Note: the PDK is modified. The flow below ran on ASAP7 with modified .lib files, in which the cells' delays, pin capacitances and power were randomly rescaled. The results are therefore not those of the original ASAP7. The other PDK files (.lef, .gds, wire RC) are unchanged.

==> src/rtl/byte_a_palabra.sv <==
// Byte-to-word receive converter: packs a byte stream into 32/16/8-bit words selected by PCLK.
// Optional comma alignment (8'hBC) is enabled by defining BYTE_A_PALABRA_ALIGN_EN.
module byte_a_palabra (
  input  logic        CLK,
  input  logic        RESET_L,
  input  logic        ENB,
  input  logic [1:0]  PCLK,
  input  logic [7:0]  in_8,
  input  logic        valid_in,
  output logic [31:0] out_32,
  output logic        valid_out,
  output logic        partial
);

  localparam int BYTE_W = 8;
  localparam int WORD_W = 32;

  typedef enum logic {
    IDLE    = 1'b0,
    COLLECT = 1'b1
  } state_t;

  state_t              state_q, state_d;
  logic [2:0]          cnt_q, cnt_d;
  logic [WORD_W-1:0]   acc_q, acc_d;
  logic [1:0]          mode_q;
  logic [WORD_W-1:0]   out_d;
  logic                valid_d;
  logic                partial_d;

  logic [2:0]          n_bytes;
  logic [2:0]          base_cnt;
  logic [2:0]          cnt_inc;
  logic [WORD_W-1:0]   base_acc;
  logic [WORD_W-1:0]   acc_sh;
  logic                take;

`ifdef BYTE_A_PALABRA_ALIGN_EN
  localparam logic [BYTE_W-1:0] COMMA = 8'hBC;
  logic aligned_q, aligned_d;
`endif

  always_comb begin
    unique case (PCLK)
      2'b01:   n_bytes = 3'd2;
      2'b10:   n_bytes = 3'd1;
      default: n_bytes = 3'd4;
    endcase
  end

  // NOTE: every combinational output gets a default first, so no path leaves a latch behind.
  always_comb begin
    cnt_d     = cnt_q;
    acc_d     = acc_q;
    out_d     = out_32;
    valid_d   = 1'b0;
    base_cnt  = cnt_q;
    base_acc  = acc_q;
    acc_sh    = '0;
    cnt_inc   = '0;
    take      = 1'b0;
`ifdef BYTE_A_PALABRA_ALIGN_EN
    aligned_d = aligned_q;
`endif

    if (!ENB) begin
      cnt_d = '0;
      acc_d = '0;
      out_d = '0;
`ifdef BYTE_A_PALABRA_ALIGN_EN
      aligned_d = 1'b0;
`endif
    end else begin
      // A width change mid-word invalidates the bytes gathered so far.
      if (state_q == COLLECT && PCLK != mode_q) begin
        base_cnt = '0;
        base_acc = '0;
      end
`ifdef BYTE_A_PALABRA_ALIGN_EN
      take = valid_in && (aligned_q || in_8 == COMMA);
      if (valid_in && in_8 == COMMA) begin
        aligned_d = 1'b1;
        base_cnt  = '0;
        base_acc  = '0;
      end
`else
      take = valid_in;
`endif
      cnt_d = base_cnt;
      acc_d = base_acc;
      if (take) begin
        acc_sh  = {base_acc[WORD_W-BYTE_W-1:0], in_8};
        cnt_inc = base_cnt + 3'd1;
        if (cnt_inc == n_bytes) begin
          // Accumulator restarts from zero, so narrow words come out zero-extended.
          out_d   = acc_sh;
          valid_d = 1'b1;
          cnt_d   = '0;
          acc_d   = '0;
        end else begin
          cnt_d = cnt_inc;
          acc_d = acc_sh;
        end
      end
    end

    state_d   = (cnt_d != 3'd0) ? COLLECT : IDLE;
    partial_d = (cnt_d != 3'd0);
  end

  // NOTE: sequential state uses non-blocking assignments so all registers update together.
  always_ff @(posedge CLK or negedge RESET_L) begin
    if (!RESET_L) begin
      state_q   <= IDLE;
      cnt_q     <= '0;
      acc_q     <= '0;
      mode_q    <= 2'b00;
      out_32    <= '0;
      valid_out <= 1'b0;
      partial   <= 1'b0;
    end else begin
      state_q   <= state_d;
      cnt_q     <= cnt_d;
      acc_q     <= acc_d;
      mode_q    <= PCLK;
      out_32    <= out_d;
      valid_out <= valid_d;
      partial   <= partial_d;
    end
  end

`ifdef BYTE_A_PALABRA_ALIGN_EN
  always_ff @(posedge CLK or negedge RESET_L) begin
    if (!RESET_L) aligned_q <= 1'b0;
    else          aligned_q <= aligned_d;
  end
`endif

endmodule

==> config.mk <==
export PLATFORM = asap7
export DESIGN_NAME = byte_a_palabra
export DESIGN_NICKNAME = d
export VERILOG_FILES = /design/src/rtl/byte_a_palabra.sv
export SDC_FILE = /design/constraint.sdc
export NUM_CORES = 1
export LEC_CHECK = 0
export BC_NLDM_LIB_FILES = /design/modified/asap7sc7p5t_AO_RVT_FF_nldm_211120.lib /design/modified/asap7sc7p5t_INVBUF_RVT_FF_nldm_220122.lib /design/modified/asap7sc7p5t_OA_RVT_FF_nldm_211120.lib /design/modified/asap7sc7p5t_SIMPLE_RVT_FF_nldm_211120.lib /design/modified/asap7sc7p5t_SEQ_RVT_FF_nldm_220123.lib
export BUFFER_PORTS_ARGS = -buffer_cell BUFx2_ASAP7_75t_R
export CAP_MARGIN = 20
export CORE_MARGIN = 1.5
export CORE_UTILIZATION = 58
export CORNER = BC
export CTS_CLUSTER_SIZE = 28
export DETAILED_ROUTE_END_ITERATION = 7
export PLACE_DENSITY = 0.81
export SYNTH_ARGS = -nofsm -noshare
export SYNTH_HDL_FRONTEND = slang
export SYNTH_SLANG_ARGS = --single-unit
==> constraint.sdc <==
# times in ps, capacitances in fF
create_clock -name CLK -period 200 [get_ports CLK]
set_input_delay 10 -clock CLK [delete_from_list [all_inputs] [get_ports CLK]]
set_output_delay 10 -clock CLK [all_outputs]
set_load 2 [all_outputs]
==> asap7_excerpts/config.mk <==
# Excerpt of asap7/config.mk
# The design's config.mk overrides what is set with ?=.
export DONT_USE_CELLS          = *x1p*_ASAP7* *xp*_ASAP7*
export DONT_USE_CELLS          += SDF* ICG*
export IO_PLACER_H             ?= M4
export IO_PLACER_V             ?= M5
export PLACE_DENSITY ?= 0.60
export MIN_ROUTING_LAYER       ?= M2
export MIN_CLK_ROUTING_LAYER   ?= M4
export MAX_ROUTING_LAYER       ?= M7
==> asap7_excerpts/tech.lef <==
# Excerpt of asap7/lef/asap7_tech_1x_201209.lef
LAYER M2
  TYPE ROUTING ;
  DIRECTION HORIZONTAL ;
  WIDTH 0.018 ;
  PITCH 0.045 0.036 ;
END M2
LAYER M3
  TYPE ROUTING ;
  DIRECTION VERTICAL ;
  PITCH 0.036 ;
  WIDTH 0.018 ;
END M3
LAYER M4
  TYPE ROUTING ;
  DIRECTION HORIZONTAL ;
  PITCH 0.048 ;
  WIDTH 0.024 ;
END M4
LAYER M5
  TYPE ROUTING ;
  DIRECTION VERTICAL ;
  PITCH 0.048 ;
  WIDTH 0.024 ;
END M5
LAYER M6
  TYPE ROUTING ;
  DIRECTION HORIZONTAL ;
  PITCH 0.064 ;
  WIDTH 0.032 ;
END M6
LAYER M7
  TYPE ROUTING ;
  DIRECTION VERTICAL ;
  PITCH 0.064 ;
  WIDTH 0.032 ;
  TYPE ROUTING ;
  DIRECTION VERTICAL ;
END M7
# Excerpt of asap7/lef/asap7sc7p5t_28_R_1x_220121a.lef
SITE asap7sc7p5t
  CLASS CORE ;
  SIZE 0.054 BY 0.270 ;
END asap7sc7p5t
==> asap7_excerpts/setRC.tcl <==
# Excerpt of asap7/setRC.tcl
# kohm/um and fF/um, for estimates until the routed wires are extracted.
set_layer_rc -layer M2 -resistance 4.62311E-02 -capacitance 1.84542E-01
set_layer_rc -layer M3 -resistance 3.63251E-02 -capacitance 1.53955E-01
set_layer_rc -layer M4 -resistance 2.03083E-02 -capacitance 1.89434E-01
set_layer_rc -layer M5 -resistance 1.93005E-02 -capacitance 1.71593E-01
set_layer_rc -layer M6 -resistance 1.18619E-02 -capacitance 1.76146E-01
set_layer_rc -layer M7 -resistance 1.25311E-02 -capacitance 1.47030E-01
set_wire_rc -signal -resistance 3.23151E-02 -capacitance 1.73323E-01
set_wire_rc -clock -resistance 5.13971E-02 -capacitance 1.44549E-01
==> asap7_excerpts/modified/cells.lib <==
/* Modified .lib (not the original ASAP7 values) */
/* An excerpt, not the whole library; the values are the modified ones that the flow read. It holds,
   for a selection of cell families, the type with the most instances after synthesis (run 1). Some
   cells of the worst setup path after synthesis (run 1) are included. Some of that path's arcs have
   their delay table, with only the index points near the path's slews and loads. Of an arc's
   conditions, only those that set its delay on the path are kept. Further tables are examples, with
   their first few index points only. All files have the units and conditions of the first.
   Everything else is left out. */
/* /design/modified/asap7sc7p5t_AO_RVT_FF_nldm_211120.lib (modified) */
library (asap7sc7p5t_AO_RVT_FF_nldm_211120) {
  delay_model : table_lookup;
  capacitive_load_unit (1,ff);
  leakage_power_unit : "1pW";
  time_unit : "1ps";
  voltage_unit : "1V";
  nom_voltage : 0.77;
  lu_table_template (delay_template_7x7_x1) {
    variable_1 : input_net_transition;
    variable_2 : total_output_net_capacitance;
  }
  power_lut_template (power_template_7x7_x1) {
    variable_1 : input_transition_time;
    variable_2 : total_output_net_capacitance;
  }
  cell (AO21x1_ASAP7_75t_R) {
    area : 0.08748;
    pin (Y) {
      direction : output;
      function : "(A1 * A2) + (B)";
      timing () {
        related_pin : "A1";
        timing_sense : positive_unate;
        timing_type : combinational;
        cell_rise (delay_template_7x7_x1) {
          index_1 ("10, 20, 40");
          index_2 ("0.72, 1.44, 2.88");
          values ( \
            "7.51357, 8.80964, 11.1242", \
            "8.34047, 9.66025, 11.9995", \
            "9.48583, 10.8222, 13.19" \
          );
        }
      }
    }
    pin (A1) {
      direction : input;
      capacitance : 0.514607;
    }
    pin (A2) {
      direction : input;
      capacitance : 0.526364;
    }
    pin (B) {
      direction : input;
      capacitance : 0.526604;
    }
  }
  cell (AO21x2_ASAP7_75t_R) {
    area : 0.10206;
    leakage_power () {
      value : 169.811;
    }
    pin (Y) {
      direction : output;
      function : "(A1 * A2) + (B)";
      internal_power () {
        related_pin : "B";
        when : "(!A1 * !A2)";
        rise_power (power_template_7x7_x1) {
          index_1 ("5, 10");
          index_2 ("1.44, 2.88");
          values ( \
            "0.206121, 0.216441", \
            "0.195679, 0.203612" \
          );
        }
      }
    }
    pin (A1) {
      direction : input;
      capacitance : 0.514297;
    }
    pin (A2) {
      direction : input;
      capacitance : 0.527513;
    }
    pin (B) {
      direction : input;
      capacitance : 0.527723;
    }
  }
}
/* /design/modified/asap7sc7p5t_INVBUF_RVT_FF_nldm_220122.lib (modified) */
library (asap7sc7p5t_INVBUF_RVT_FF_nldm_211120) {
  lu_table_template (delay_template_7x7_x1) {
    variable_1 : input_net_transition;
    variable_2 : total_output_net_capacitance;
  }
  cell (BUFx2_ASAP7_75t_R) {
    area : 0.0729;
    leakage_power () {
      value : 141.775;
    }
    pin (Y) {
      direction : output;
      function : "A";
    }
    pin (A) {
      direction : input;
      capacitance : 0.513567;
    }
  }
  cell (BUFx3_ASAP7_75t_R) {
    area : 0.08748;
    pin (Y) {
      direction : output;
      function : "A";
      timing () {
        related_pin : "A";
        timing_sense : positive_unate;
        timing_type : combinational;
        cell_rise (delay_template_7x7_x1) {
          index_1 ("5, 10, 20");
          index_2 ("1.44, 2.88, 5.76, 11.52");
          values ( \
            "12.0631, 13.8015, 16.8152, 22.3425", \
            "13.6529, 15.3687, 18.371, 23.8904", \
            "16.4585, 18.1948, 21.2102, 26.6848" \
          );
        }
      }
    }
    pin (A) {
      direction : input;
      capacitance : 0.617227;
    }
  }
  cell (INVx1_ASAP7_75t_R) {
    area : 0.04374;
    leakage_power () {
      value : 72.0818;
    }
    pin (Y) {
      direction : output;
      function : "!A";
      timing () {
        related_pin : "A";
        timing_sense : negative_unate;
        timing_type : combinational;
        cell_rise (delay_template_7x7_x1) {
          index_1 ("5, 10");
          index_2 ("0.72, 1.44, 2.88");
          values ( \
            "4.47881, 6.18182, 9.51658", \
            "5.75337, 7.632, 10.9517" \
          );
        }
      }
    }
    pin (A) {
      direction : input;
      capacitance : 0.567484;
    }
  }
}
/* /design/modified/asap7sc7p5t_OA_RVT_FF_nldm_211120.lib (modified) */
library (asap7sc7p5t_OA_RVT_FF_nldm_211120) {
  lu_table_template (delay_template_7x7_x1) {
    variable_1 : input_net_transition;
    variable_2 : total_output_net_capacitance;
  }
  cell (OA211x2_ASAP7_75t_R) {
    area : 0.11664;
    pin (Y) {
      direction : output;
      function : "(A1 * B * C) + (A2 * B * C)";
      timing () {
        related_pin : "B";
        timing_sense : positive_unate;
        timing_type : combinational;
        when : "(A1 * A2 * C)";
        cell_fall (delay_template_7x7_x1) {
          index_1 ("10, 20, 40");
          index_2 ("1.44, 2.88");
          values ( \
            "20.0943, 22.2223", \
            "22.4088, 24.5398", \
            "27.5593, 29.6664" \
          );
        }
      }
    }
    pin (A1) {
      direction : input;
      capacitance : 0.487049;
    }
    pin (A2) {
      direction : input;
      capacitance : 0.513377;
    }
    pin (B) {
      direction : input;
      capacitance : 0.393315;
    }
    pin (C) {
      direction : input;
      capacitance : 0.402535;
    }
  }
  cell (OA21x2_ASAP7_75t_R) {
    area : 0.10206;
    leakage_power () {
      value : 181.141;
    }
    pin (Y) {
      direction : output;
      function : "(A1 * B) + (A2 * B)";
    }
    pin (A1) {
      direction : input;
      capacitance : 0.556521;
    }
    pin (A2) {
      direction : input;
      capacitance : 0.583641;
    }
    pin (B) {
      direction : input;
      capacitance : 0.572689;
    }
  }
}
/* /design/modified/asap7sc7p5t_SIMPLE_RVT_FF_nldm_211120.lib (modified) */
library (asap7sc7p5t_SIMPLE_RVT_FF_nldm_250407) {
  lu_table_template (delay_template_7x7) {
    variable_1 : input_net_transition;
    variable_2 : total_output_net_capacitance;
  }
  power_lut_template (power_template_7x7) {
    variable_1 : input_transition_time;
    variable_2 : total_output_net_capacitance;
  }
  cell (AND4x1_ASAP7_75t_R) {
    area : 0.10206;
    cell_leakage_power : 81.5377;
    leakage_power () {
      value : 81.5377;
    }
    pin (Y) {
      direction : output;
      function : "(A * B * C * D)";
      timing () {
        related_pin : "C";
        timing_sense : positive_unate;
        timing_type : combinational;
        cell_rise (delay_template_7x7) {
          index_1 ("5, 10, 20");
          index_2 ("0.72, 1.44");
          values ( \
            "16.5578, 18.8088", \
            "17.1442, 19.397", \
            "18.2648, 20.5118" \
          );
        }
      }
      internal_power () {
        related_pin : "D";
        rise_power (power_template_7x7) {
          index_1 ("5, 10");
          index_2 ("0.72, 1.44, 2.88");
          values ( \
            "0.447982, 0.456469, 0.47047", \
            "0.436469, 0.444792, 0.458229" \
          );
        }
      }
    }
    pin (A) {
      direction : input;
      capacitance : 0.710197;
    }
    pin (B) {
      direction : input;
      capacitance : 0.662968;
    }
    pin (C) {
      direction : input;
      capacitance : 0.66108;
    }
    pin (D) {
      direction : input;
      capacitance : 0.68046;
    }
  }
  cell (NAND2x1_ASAP7_75t_R) {
    area : 0.08748;
    cell_leakage_power : 129.25;
    leakage_power () {
      value : 129.25;
    }
    pin (Y) {
      direction : output;
      function : "(!A) + (!B)";
      timing () {
        related_pin : "A";
        timing_sense : negative_unate;
        timing_type : combinational;
        cell_rise (delay_template_7x7) {
          index_1 ("5, 10, 20");
          index_2 ("0.72, 1.44, 2.88");
          values ( \
            "5.89375, 7.41547, 10.3735", \
            "7.13942, 8.67023, 11.6484", \
            "9.34367, 11.1651, 14.2606" \
          );
        }
      }
    }
    pin (A) {
      direction : input;
      capacitance : 1.30557;
    }
    pin (B) {
      direction : input;
      capacitance : 1.30747;
    }
  }
  cell (NOR2x1_ASAP7_75t_R) {
    area : 0.08748;
    cell_leakage_power : 57.7999;
    leakage_power () {
      value : 57.7999;
    }
    pin (Y) {
      direction : output;
      function : "(!A * !B)";
      timing () {
        related_pin : "A";
        timing_sense : negative_unate;
        timing_type : combinational;
        cell_fall (delay_template_7x7) {
          index_1 ("5, 10, 20");
          index_2 ("1.44, 2.88");
          values ( \
            "9.01344, 12.5602", \
            "10.5849, 14.1528", \
            "13.4444, 17.3904" \
          );
        }
      }
    }
    pin (A) {
      direction : input;
      capacitance : 1.02407;
    }
    pin (B) {
      direction : input;
      capacitance : 1.03794;
    }
  }
  cell (OR3x1_ASAP7_75t_R) {
    area : 0.08748;
    cell_leakage_power : 80.0874;
    leakage_power () {
      value : 80.0874;
    }
    pin (Y) {
      direction : output;
      function : "(A) + (B) + (C)";
      timing () {
        related_pin : "A";
        timing_sense : positive_unate;
        timing_type : combinational;
        cell_rise (delay_template_7x7) {
          index_1 ("5, 10, 20");
          index_2 ("0.72, 1.44");
          values ( \
            "8.58756, 10.3768", \
            "9.79729, 11.5888", \
            "11.4497, 13.267" \
          );
        }
      }
    }
    pin (A) {
      direction : input;
      capacitance : 0.666769;
    }
    pin (B) {
      direction : input;
      capacitance : 0.625451;
    }
    pin (C) {
      direction : input;
      capacitance : 0.659193;
    }
  }
  cell (TIEHIx1_ASAP7_75t_R) {
    area : 0.04374;
    cell_leakage_power : 2.01509;
    leakage_power () {
      value : 2.01509;
    }
    pin (H) {
      direction : output;
      function : "1";
    }
  }
  cell (XOR2x1_ASAP7_75t_R) {
    area : 0.17496;
    cell_leakage_power : 296.666;
    leakage_power () {
      value : 296.666;
    }
    pin (Y) {
      direction : output;
      function : "(A * !B) + (!A * B)";
      timing () {
        related_pin : "A";
        timing_sense : non_unate;
        timing_type : combinational;
        cell_rise (delay_template_7x7) {
          index_1 ("5, 10, 20");
          index_2 ("0.72, 1.44");
          values ( \
            "7.43899, 9.24447", \
            "8.47516, 10.2889", \
            "10.0769, 12.1732" \
          );
        }
      }
    }
    pin (A) {
      direction : input;
      capacitance : 1.95552;
    }
    pin (B) {
      direction : input;
      capacitance : 1.95146;
    }
  }
}
/* /design/modified/asap7sc7p5t_SEQ_RVT_FF_nldm_220123.lib (modified) */
library (asap7sc7p5t_SEQ_RVT_FF_nldm_220123) {
  lu_table_template (delay_template_7x7) {
    variable_1 : input_net_transition;
    variable_2 : total_output_net_capacitance;
  }
  power_lut_template (passive_power_template_7x1) {
    variable_1 : input_transition_time;
  }
  cell (DFFASRHQNx1_ASAP7_75t_R) {
    area : 0.37908;
    leakage_power () {
      value : 354.648;
    }
    pin (QN) {
      direction : output;
      function : "IQN";
      timing () {
        related_pin : "CLK";
        timing_sense : non_unate;
        timing_type : rising_edge;
        cell_rise (delay_template_7x7) {
          index_1 ("5, 10");
          index_2 ("0.72, 1.44, 2.88");
          values ( \
            "25.8607, 28.3331, 32.4138", \
            "26.9213, 29.4007, 33.4834" \
          );
        }
      }
    }
    pin (CLK) {
      direction : input;
      capacitance : 0.523278;
      internal_power () {
        when : "(!D * !RESETN * !SETN * !QN)";
        rise_power (passive_power_template_7x1) {
          index_1 ("5, 10, 20");
          values ( \
            "0.43485, 0.428558, 0.422464" \
          );
        }
      }
    }
    pin (D) {
      direction : input;
      capacitance : 0.648366;
    }
    pin (RESETN) {
      direction : input;
      capacitance : 0.835025;
    }
    pin (SETN) {
      direction : input;
      capacitance : 1.21104;
    }
    ff (IQN,IQNN) {
      clear : "!SETN";
      clocked_on : "CLK";
      next_state : "!D";
      preset : "!RESETN";
    }
  }
}
The following results are with the modified .lib, not the original.
# Cells and area after synthesis (run 1), for the excerpt's cell types
# synth_cell_usage
lib_cell	n	total_area_um2
DFFASRHQNx1	63	23.882
INVx1	61	2.668
AND4x1	42	4.287
BUFx2	31	2.260
AO21x2	30	3.062
NOR2x1	19	1.662
OA21x2	18	1.837
OA211x2	9	1.050
AO21x1	4	0.350
OR3x1	4	0.350
BUFx3	3	0.262
XOR2x1	2	0.350
NAND2x1	2	0.175
TIEHIx1	1	0.044
other types (13)	69	7.144
total	358	49.382

# Slew, load and delay along the worst setup path after synthesis (run 1)
# No wires, ideal clock.
# synth_launch
kind	register -> register
launch_clock_arrival_ps	0.0
# synth_arcs
lib_cell	arc	edge_in_out	input_transition_ps	load_cap_fF	cell_delay_ps
DFFASRHQNx1	CLK->QN	rise->rise	0.0	0.62	24.4
BUFx3	A->Y	rise->rise	8.9	4.73	17.0
NOR2x1	A->Y	rise->fall	13.2	2.84	15.1
OA211x2	B->Y	fall->fall	20.1	0.97	21.7
OAI21x1	A2->Y	fall->rise	7.5	1.27	7.1
AO21x1	A1->Y	rise->rise	10.5	0.51	7.2
BUFx2	A->Y	rise->rise	3.8	4.54	17.8
BUFx3	A->Y	rise->rise	17.1	6.61	21.2
AND4x1	C->Y	rise->rise	17.1	0.55	17.4
OA21x2	A1->Y	rise->rise	7.6	0.65	11.2
# synth_path_end
arrival_ps	160.2
required_time_ps	189.8
setup_slack_ps	29.7

The following results are with the modified .lib, not the original.
==> reports/qor.yml, run 1 <==
timing:
  tns_ps: 0
  worstMarginPinSlew_ps: 124
  finalSetupViolations: 0
  fmax_mhz: 5340
  hold_viol_final: 0
  fin_crit_ps: 187
  finalMaxSlewViolations: 0
  period_share: 0.937
  clock_skew_ps: 4.27
  slew_headroom: 0.613
  rsz0062_at_grt: "no"
  whs_ps: 2.97
detailed_routing:
  routed_wirelength_um: 955
  drc: 0
  drt-pass1-iter-count: 4
  vias_per_cell: 6.44
  drtIter0Drc: 114
  ant_nets: 0
  via_count: 3557
  wl_per_cell_um: 1.73
finish:
  post_route_cells_drive_above_1_share: 0.412
  antenna_cells: 0
  n_fill_cell: 430
  mostFrequentLayoutCells: "BUFx2, DFFASRHQNx1, TIEHIx1, INVx1, AND4x1"
  fin_nets: 495
  final_common_cell: "BUFx2"
  synthToLayoutAreaGrowth_pct: 18.8
clock_tree:
  cts_setup_buffers: 0
  clkLatencyLatePin_ps: 47
  root_buffer: "BUFx2"
  cts_buffers: 9
  cts.hold.buffers_added: 29
  clk_pin_slew_ps: 26
  cts_buffer_depth: 2
  ctsResizeCount: 0
  cts_tree: "built"
  ctsHtreeMaxLevel: 3
  clkSinkCount: 63
synth:
  netlist_area_sq_um: 49.4
  syn_avg_cell_area_sq_um: 0.138
  ys_types: 27
  synthCells: 358
  yosys_warnings: 1
  ys_ff_latch: 63
  synth_top_area_share: 0.484
  synthTopCellsByArea: "DFFASRHQNx1, AND4x1, AO21x2, AND2x2, INVx1"
  synth_seq_area_share: 0.484
  netlist.top_cell.by_area: "DFFASRHQNx1"
worst_setup_path:
  end_kind: "register"
  cp_max_fo: 32
  path_cells: "NOR2x1, OA211x2, OAI21x1, AOI211x1, BUFx3, OR3x1, OA211x2"
  criticalPathCategory: "reg2reg"
  crit_required_ps: 244
  critPathSlowestCell: "DFFASRHQNx1"
  cpPeakStageDelay_ps: 41
  critical_path_arrival_ps: 231
  crit_top_cell: "OA211x2"
  worst_setup_path_start_kind: "register"
  rrSetupSlack_ps: 13
min_path:
  holdCritPathClass: "in2reg"
power:
  cellPowerDensity_nw_per_um2: 15100
  ir_drop_mv: 4.17
  leakagePower_nw: 46.4
grt:
  grt_pass1_vias: 3291
  grt_usage: 0.0801
  grt_pass1_wl_um: 1580
  grt_start_max_net_pins: 47
  gr-total-overflow: 0
outcome:
  outcome: "finished, final reports clean"
floorplan:
  die_h_um: 12.2
  num_rows: 33
  start_util: 0.604
  ios: 48
  core_area_sq_um: 81.8
  die_w_um: 12.2
  die-area_sq_um: 150
run:
  maxCapViolCount: 0
placement:
  place_congestion: 0.548
  hpwl_um: 621
  port_buffers: 47
==> per-layer routing <==
layer,GRT usage,wire length [um],vias to the layer above,part of all wire
M7,0,0,-,0
M6,0,0,0,0
M5,0.0255,26,0,0.027
M4,0.0245,116,28,0.12
M3,0.164,496,260,0.52
M2,0.177,316,1912,0.33
M1,-,-,1357,-
==> cells by family after synthesis <==
logic type / Yosys count / share of synthesized area
AOI/OAI and AO/OA: 74 / 0.159
xor gates and xnor gates: 5 / 0.0168
buffers and inverters: 101 / 0.122
DFF: 63 / 0.484
other: 1 / 0.000886
and+or+nand+nor: 114 / 0.217
==> through the flow <==
step                      power, mW  setup slack [ps]  std cells  utilization  area [sq um]
after detailed placement      0.565              16.6        501        0.672          55.0
after global placement        0.562              20.2        501        0.672          55.0
final                         0.884              12.6        552        0.717          58.7
after floorplan               0.550              29.7        420            -          52.1
after CTS                     0.879              12.3        546        0.712          58.2
after global routing          0.910              5.09        552        0.717          58.7
==> state kept, by name, indices dropped and copies added, names as in the netlist <==
register,count
acc_q,24
out_32,32
partial,1
cnt_q,3
valid_out,1
mode_q,2
==> final timing paths <==
kind                           from  cells after the start         end
setup / recovery           cnt_q[1]                      7   out_32[1]
min in group asynchronous   RESET_L                      4  out_32[30]
hold reg to reg            acc_q[3]                      2    acc_q[3]
hold / removal              in_8[7]                      4   out_32[7]
setup reg to reg           cnt_q[1]                      7   out_32[1]
max in group asynchronous   RESET_L                      4   out_32[4]
==> power by group <==
part / internal (mW) / switching [mW]
registers: 0.379 / 0.00817
logic: 0.0830 / 0.105
clock network: 0.132 / 0.178
==> area by class of cell <==
| class | count | area [sq um] | share of cell area |
|---|---|---|---|
| clock buffers | 10 | 0.758 | 0.0129 |
| clock inverters | 6 | 0.408 | 0.00696 |
| inverters | 61 | 2.67 | 0.0455 |
| multi-input cells | 193 | 19.4 | 0.331 |
| flip-flops and latches | 63 | 23.9 | 0.407 |
| well taps | 66 | 1.92 | 0.0328 |
| tie cells | 63 | 2.76 | 0.0470 |
| repair buffers | 90 | 6.85 | 0.117 |
==> synth_stat cells, drive strengths merged <==
master	number
AO21	34
AND2	31
BUF	40
AND4	42
XNOR2	1
NAND2	2
TIEHI	1
OA21	18
AOI21	3
OA211	9
AO32	8
DFFASRHQN	63
OR2	1
OAI21	1
INV	61
OR3	4
NOR2	21
AOI211	1
OR4	1
XOR2	4
AND3	12
==> worst max-delay path: cells and delay by family (launching register included) <==
family,cells,cell delay (ps)
AO/OA/AOI/OAI,4,61
buffers and inverters,1,35
flip-flops,1,41
AND/OR/NAND/NOR,2,45
(Power assumes the default switching activity.)
==> inputs of run 2 (changes only) <==
Settings changed: PLACE_DENSITY 0.81 to 0.9.
The following results are with the modified .lib, not the original.
==> run 2 against run 1 <==
Against the previous run:
- fmax is 0.44% lower
- worst setup slack got worse by 0.82 ps
- core utilization shrank 0.61 points
- routed wire length decreased by 4.4%
==> reports/qor.yml, run 2 (same netlist as run 1, synthesis figures left out) <==
detailed_routing:
  ant_nets: 0
  drc: 0
  drtIter0Drc: 126
  via_count: 3517
  wl_m4_um: 111
  routed_wirelength_um: 913
  wl_m3_um: 470
  drt-pass1-iter-count: 6
  wl_per_cell_um: 1.67
  vias_per_cell: 6.44
  m2_length_um: 305
finish:
  finalNonFillerCells: 546
  largestRegisters: "out_32 (32), acc_q (24), cnt_q (3)"
  post-route-util: 0.711
  final_common_cell: "BUFx2"
  n_fill_cell: 431
  antenna_cells: 0
  fin_nets: 489
  synthToLayoutAreaGrowth_pct: 17.8
  mostFrequentLayoutCells: "BUFx2, DFFASRHQNx1, TIEHIx1, INVx1, AND4x1"
  regMostFlops: "out_32"
  post_route_cells_drive_above_1_share: 0.404
  largest_register_ffs: 32
grt:
  grt_usage: 0.0760
  grt_pass1_wl_um: 1520
  grt_start_max_net_pins: 47
  grt_pass1_vias: 3338
  gr-total-overflow: 0
outcome:
  outcome: "finished, final reports clean"
placement:
  port_buffers: 47
  place_congestion: 0.535
  placedCellCount: 501
  hpwl_um: 596
floorplan:
  die_w_um: 12.2
  num_rows: 33
  core_area_sq_um: 81.8
  start_util: 0.604
  ios: 48
  die_h_um: 12.2
  die-area_sq_um: 150
timing:
  period_share: 0.941
  clock_skew_ps: 3.71
  hold_viol_final: 0
  tns_ps: 0
  rsz0062_at_grt: "no"
  worstMarginPinSlew_ps: 112
  finalMaxSlewViolations: 0
  slew_headroom: 0.651
  fin_crit_ps: 188
  finalSetupViolations: 0
  fmax_mhz: 5310
clock_tree:
  clk_pin_slew_ps: 25
  clkLatencyLatePin_ps: 47
  root_buffer: "BUFx2"
  ctsHtreeMaxLevel: 3
  cts_buffers: 9
  cts_buffer_depth: 2
  clkSinkCount: 63
  cts_tree: "built"
worst_setup_path:
  end_kind: "register"
  cp_max_fo: 32
  crit_required_ps: 243
  worst_setup_path_start_kind: "register"
  critical_path_arrival_ps: 231
  criticalPathCategory: "reg2reg"
run:
  maxCapViolCount: 0
power:
  cellPowerDensity_nw_per_um2: 15300
  ir_drop_mv: 3.91
  leakagePower_nw: 45.8
  fin_total_pwr_mw: 0.893
min_path:
  holdCritPathClass: "in2reg"
## run 2: cell types whose count changed in the layout (fill, tap and decap cells not counted)
| cell | change |
|---|---|
| BUFx2 | -6 |
| BUFx3 | +2 |
| BUFx6f | -2 |
| BUFx4 | +1 |
| INVx2 | -1 |
| INVx3 | -1 |
| INVx4 | +1 |
## run 2: path summary, 6_finish.rpt
| kind | from | endpoint | slack (ps) | depth (start not counted) |
|---|---|---|---|---|
| setup / recovery | cnt_q[1] | out_32[6] | 12 | 7 |
| hold / removal | in_8[2] | out_32[2] | 3 | 4 |
| setup reg to reg | cnt_q[1] | out_32[6] | 12 | 7 |
| hold reg to reg | acc_q[4] | acc_q[4] | 34 | 2 |
| max in group asynchronous | RESET_L | acc_q[8] | 162 | 4 |
| min in group asynchronous | RESET_L | partial | 8 | 4 |
## run 2: critical path, stage by stage (launching register included)
cell         delay (ps)
DFFASRHQNx1          42
NOR2x1               21
OA211x2              23
OAI21x1               8
AOI211x1             12
BUFx3                34
OA211x2              23
AO21x2               10
## run 2: where the power goes
| part | switching [mW] | leakage, nW | internal, mW | total (mW) |
|---|---|---|---|---|
| Combinational | 0.103 | 32.5 | 0.0787 | 0.182 |
| Clock | 0.176 | 1.43 | 0.148 | 0.324 |
| Sequential | 0.00797 | 11.9 | 0.379 | 0.387 |
| Total | 0.287 | 45.8 | 0.605 | 0.893 |
## run 2: final cells by class
| cell class | count | area, sq um | area share |
|---|---|---|---|
| tap | 66 | 1.92 | 0.0331 |
| timing repair buffer | 84 | 6.30 | 0.108 |
| inverter | 61 | 2.67 | 0.0459 |
| tie | 63 | 2.76 | 0.0474 |
| clock inverter | 5 | 0.365 | 0.00627 |
| multi-input combinational | 193 | 19.4 | 0.334 |
| clock buffer | 11 | 0.860 | 0.0148 |
| sequential | 63 | 23.9 | 0.411 |
## run 2: what timing repair did
item	4_1_cts	5_1_grt
setup buffers	0	0
resized for setup	0	0
hold buffers	27	2
hold endpoints to repair	41	2
## run 2: per-stage QoR
stage                     area [sq um]  hold slack (ps)  setup WS (ps)
final                             58.2             2.90           11.8
after detailed placement          54.8             22.7           16.4
after global routing              58.2            0.529           5.96
after floorplan                   52.1            -1.83           29.7
after CTS                         58.0           0.0649           11.6
after global placement            54.8             22.3           20.6
## run 2: metal layers
layer	up-vias	global-route usage	share of wire
M6	0	0	0
M4	33	0.0258	0.12
M7	-	0	0
M3	265	0.162	0.51
M1	1345	-	-
M5	0	0.0238	0.027
M2	1874	0.158	0.33
==> inputs of run 3 (changes only) <==
Settings changed: CORE_UTILIZATION 58 to 60, CTS_BUF_LIST from default to BUFx8_ASAP7_75t_R, PLACE_DENSITY 0.9 to 0.93.
The following results are with the modified .lib, not the original.
==> run 3 against run 2 <==
Against the previous run:
- combinational power down 4%
- cell count shrank 2.9%
- first-iteration DRC count down 18%
- via count shrank 1.1%
- worst setup slack got worse by 1.6 ps
- clock power rose by 59%
- routed wire length rose by 1.1%
- global-route usage grew 0.28 points
- cell area down 0.43%
- non-clock buffer count decreased by 16
- critical path type unchanged
- critical endpoint is now out_32[0]
==> reports/qor.yml, run 3 (same netlist as run 1, synthesis figures left out) <==
clock_tree:
  cts_buffer_depth: 2
  ctsHtreeMaxLevel: 3
  cts_buffers: 9
  clkLatencyLatePin_ps: 41
  clkSinkCount: 63
  root_buffer: "BUFx8"
  ctsResizeCount: 0
  cts_tree: "built"
  clk_pin_slew_ps: 12
worst_setup_path:
  worst_setup_path_start_kind: "register"
  critical_path_arrival_ps: 227
  rr_worst_depth: 7
  cp_max_fo: 32
  regToRegStartpoint: "cnt_q[1]"
  crit_top_cell: "OA211x2"
  path_cells: "NOR2x1, OA211x2, OAI21x1, AOI211x1, BUFx3, OR3x1, OA211x2"
  critPathSlowestCell: "DFFASRHQNx1"
  end_kind: "register"
  rrSetupSlack_ps: 10
  crit_required_ps: 237
  cp-endpoint: "out_32[0]"
  criticalPathCategory: "reg2reg"
  cpPeakStageDelay_ps: 39
  startpoint: "cnt_q[1]"
  reg2reg_to: "out_32[0]"
min_path:
  holdCritPathClass: "in2reg"
  worstHoldPathCells: 3
  worst_hold_startpoint: "in_8[0]"
grt:
  grt_pass1_wl_um: 1540
  gr-total-overflow: 0
  grt_usage: 0.0788
  grt_pass1_vias: 3361
  grt_start_max_net_pins: 47
detailed_routing:
  via_count: 3479
  drc: 0
  m2_length_um: 296
  routed_wirelength_um: 923
  wl_m4_um: 118
  drt-pass1-iter-count: 4
  wl_m3_um: 480
  top_layer: "M6"
  vias_per_cell: 6.56
  ant_nets: 0
  drtIter0Drc: 103
  wl_per_cell_um: 1.74
timing:
  finalMaxSlewViolations: 0
  period_share: 0.949
  fmax_mhz: 5270
  fin_crit_ps: 190
  finalSetupViolations: 0
  slew_headroom: 0.663
  clock_skew_ps: 2.16
  worstMarginPinSlew_ps: 108
  rsz0062_at_grt: "no"
  hold_viol_final: 0
  tns_ps: 0
floorplan:
  core_area_sq_um: 80.4
  ios: 48
  die_w_um: 12.1
  die-area_sq_um: 146
  die_h_um: 12.1
  start_util: 0.615
  num_rows: 33
finish:
  mostFrequentLayoutCells: "DFFASRHQNx1, TIEHIx1, INVx1, BUFx2, AND4x1"
  regMostFlops: "out_32"
  largestRegisters: "out_32 (32), acc_q (24), cnt_q (3)"
  finalNonFillerCells: 530
  post_route_cells_drive_above_1_share: 0.381
  fin_nets: 473
  largest_register_ffs: 32
  antenna_cells: 0
  n_fill_cell: 391
  synthToLayoutAreaGrowth_pct: 17.3
placement:
  place_congestion: 0.543
  placedCellCount: 501
  port_buffers: 47
  hpwl_um: 618
power:
  ir_drop_mv: 6.17
  leakagePower_nw: 46.2
  cellPowerDensity_nw_per_um2: 18700
outcome:
  outcome: "finished, final reports clean"
run:
  maxCapViolCount: 0
## run 3: cell types whose count changed in the layout (fill, tap and decap cells not counted), sizes merged
cell,change
BUF,-18
INV,+2
## run 3: area by class of cell
class | instances | area (sq um) | area share
clock buffers | 9 | 1.57 | 0.0272
multi-input cells | 193 | 19.4 | 0.335
inverters | 61 | 2.67 | 0.0461
well taps | 66 | 1.92 | 0.0332
tie cells | 63 | 2.76 | 0.0476
clock inverters | 7 | 0.452 | 0.00780
flip-flops and latches | 63 | 23.9 | 0.412
repair buffers | 68 | 5.25 | 0.0906
## run 3: per-stage QoR
| step | setup slack [ps] | total power, mW | hold WS (ps) | util | area, sq um |
|---|---|---|---|---|---|
| after CTS | 12.6 | 1.08 | 0.897 | 0.721 | 57.9 |
| after global routing | 6.20 | 1.10 | 0.659 | 0.721 | 57.9 |
| after floorplan | 29.7 | 0.550 | -1.83 | - | 52.1 |
| after detailed placement | 15.2 | 0.564 | 22.7 | 0.684 | 55.0 |
| after global placement | 21.4 | 0.561 | 22.2 | 0.684 | 55.0 |
| final | 10.2 | 1.08 | 1.24 | 0.721 | 57.9 |
## run 3: worst min path at each step
stage,slack (ps),end
2_1_floorplan,-2,acc_q[0]
3_3_place_gp,22,mode_q[1]
3_5_place_dp,23,mode_q[1]
4_1_cts,0.9,out_32[0]
5_1_grt,0.7,out_32[0]
6_report,1,out_32[0]
## run 3: routing by layer
metal | vias to the layer above | global-route usage
M4 | 39 | 0.0298
M1 | 1314 | -
M7 | - | 0
M6 | 0 | 0
M5 | 3 | 0.0252
M3 | 262 | 0.166
M2 | 1861 | 0.164
## run 3: worst max-delay path, delay by kind of cell (launching register included)
kind,cells,cell delay (ps)
AOI/OAI and AO/OA,4,63
and+or+nand+nor,2,45
DFF,1,39
buffers and inverters,1,37
## run 3: timing repair
item / in CTS / in global routing
hold buffers: 13 / 0
hold endpoints to repair: 43 / 0
setup buffers: 0 / 0
## run 3: report_power, final
group	switching (mW)	total (mW)	internal, mW
clock	0.183	0.516	0.332
combinational	0.103	0.175	0.0721
sequential	0.00806	0.391	0.383
total	0.294	1.08	0.788
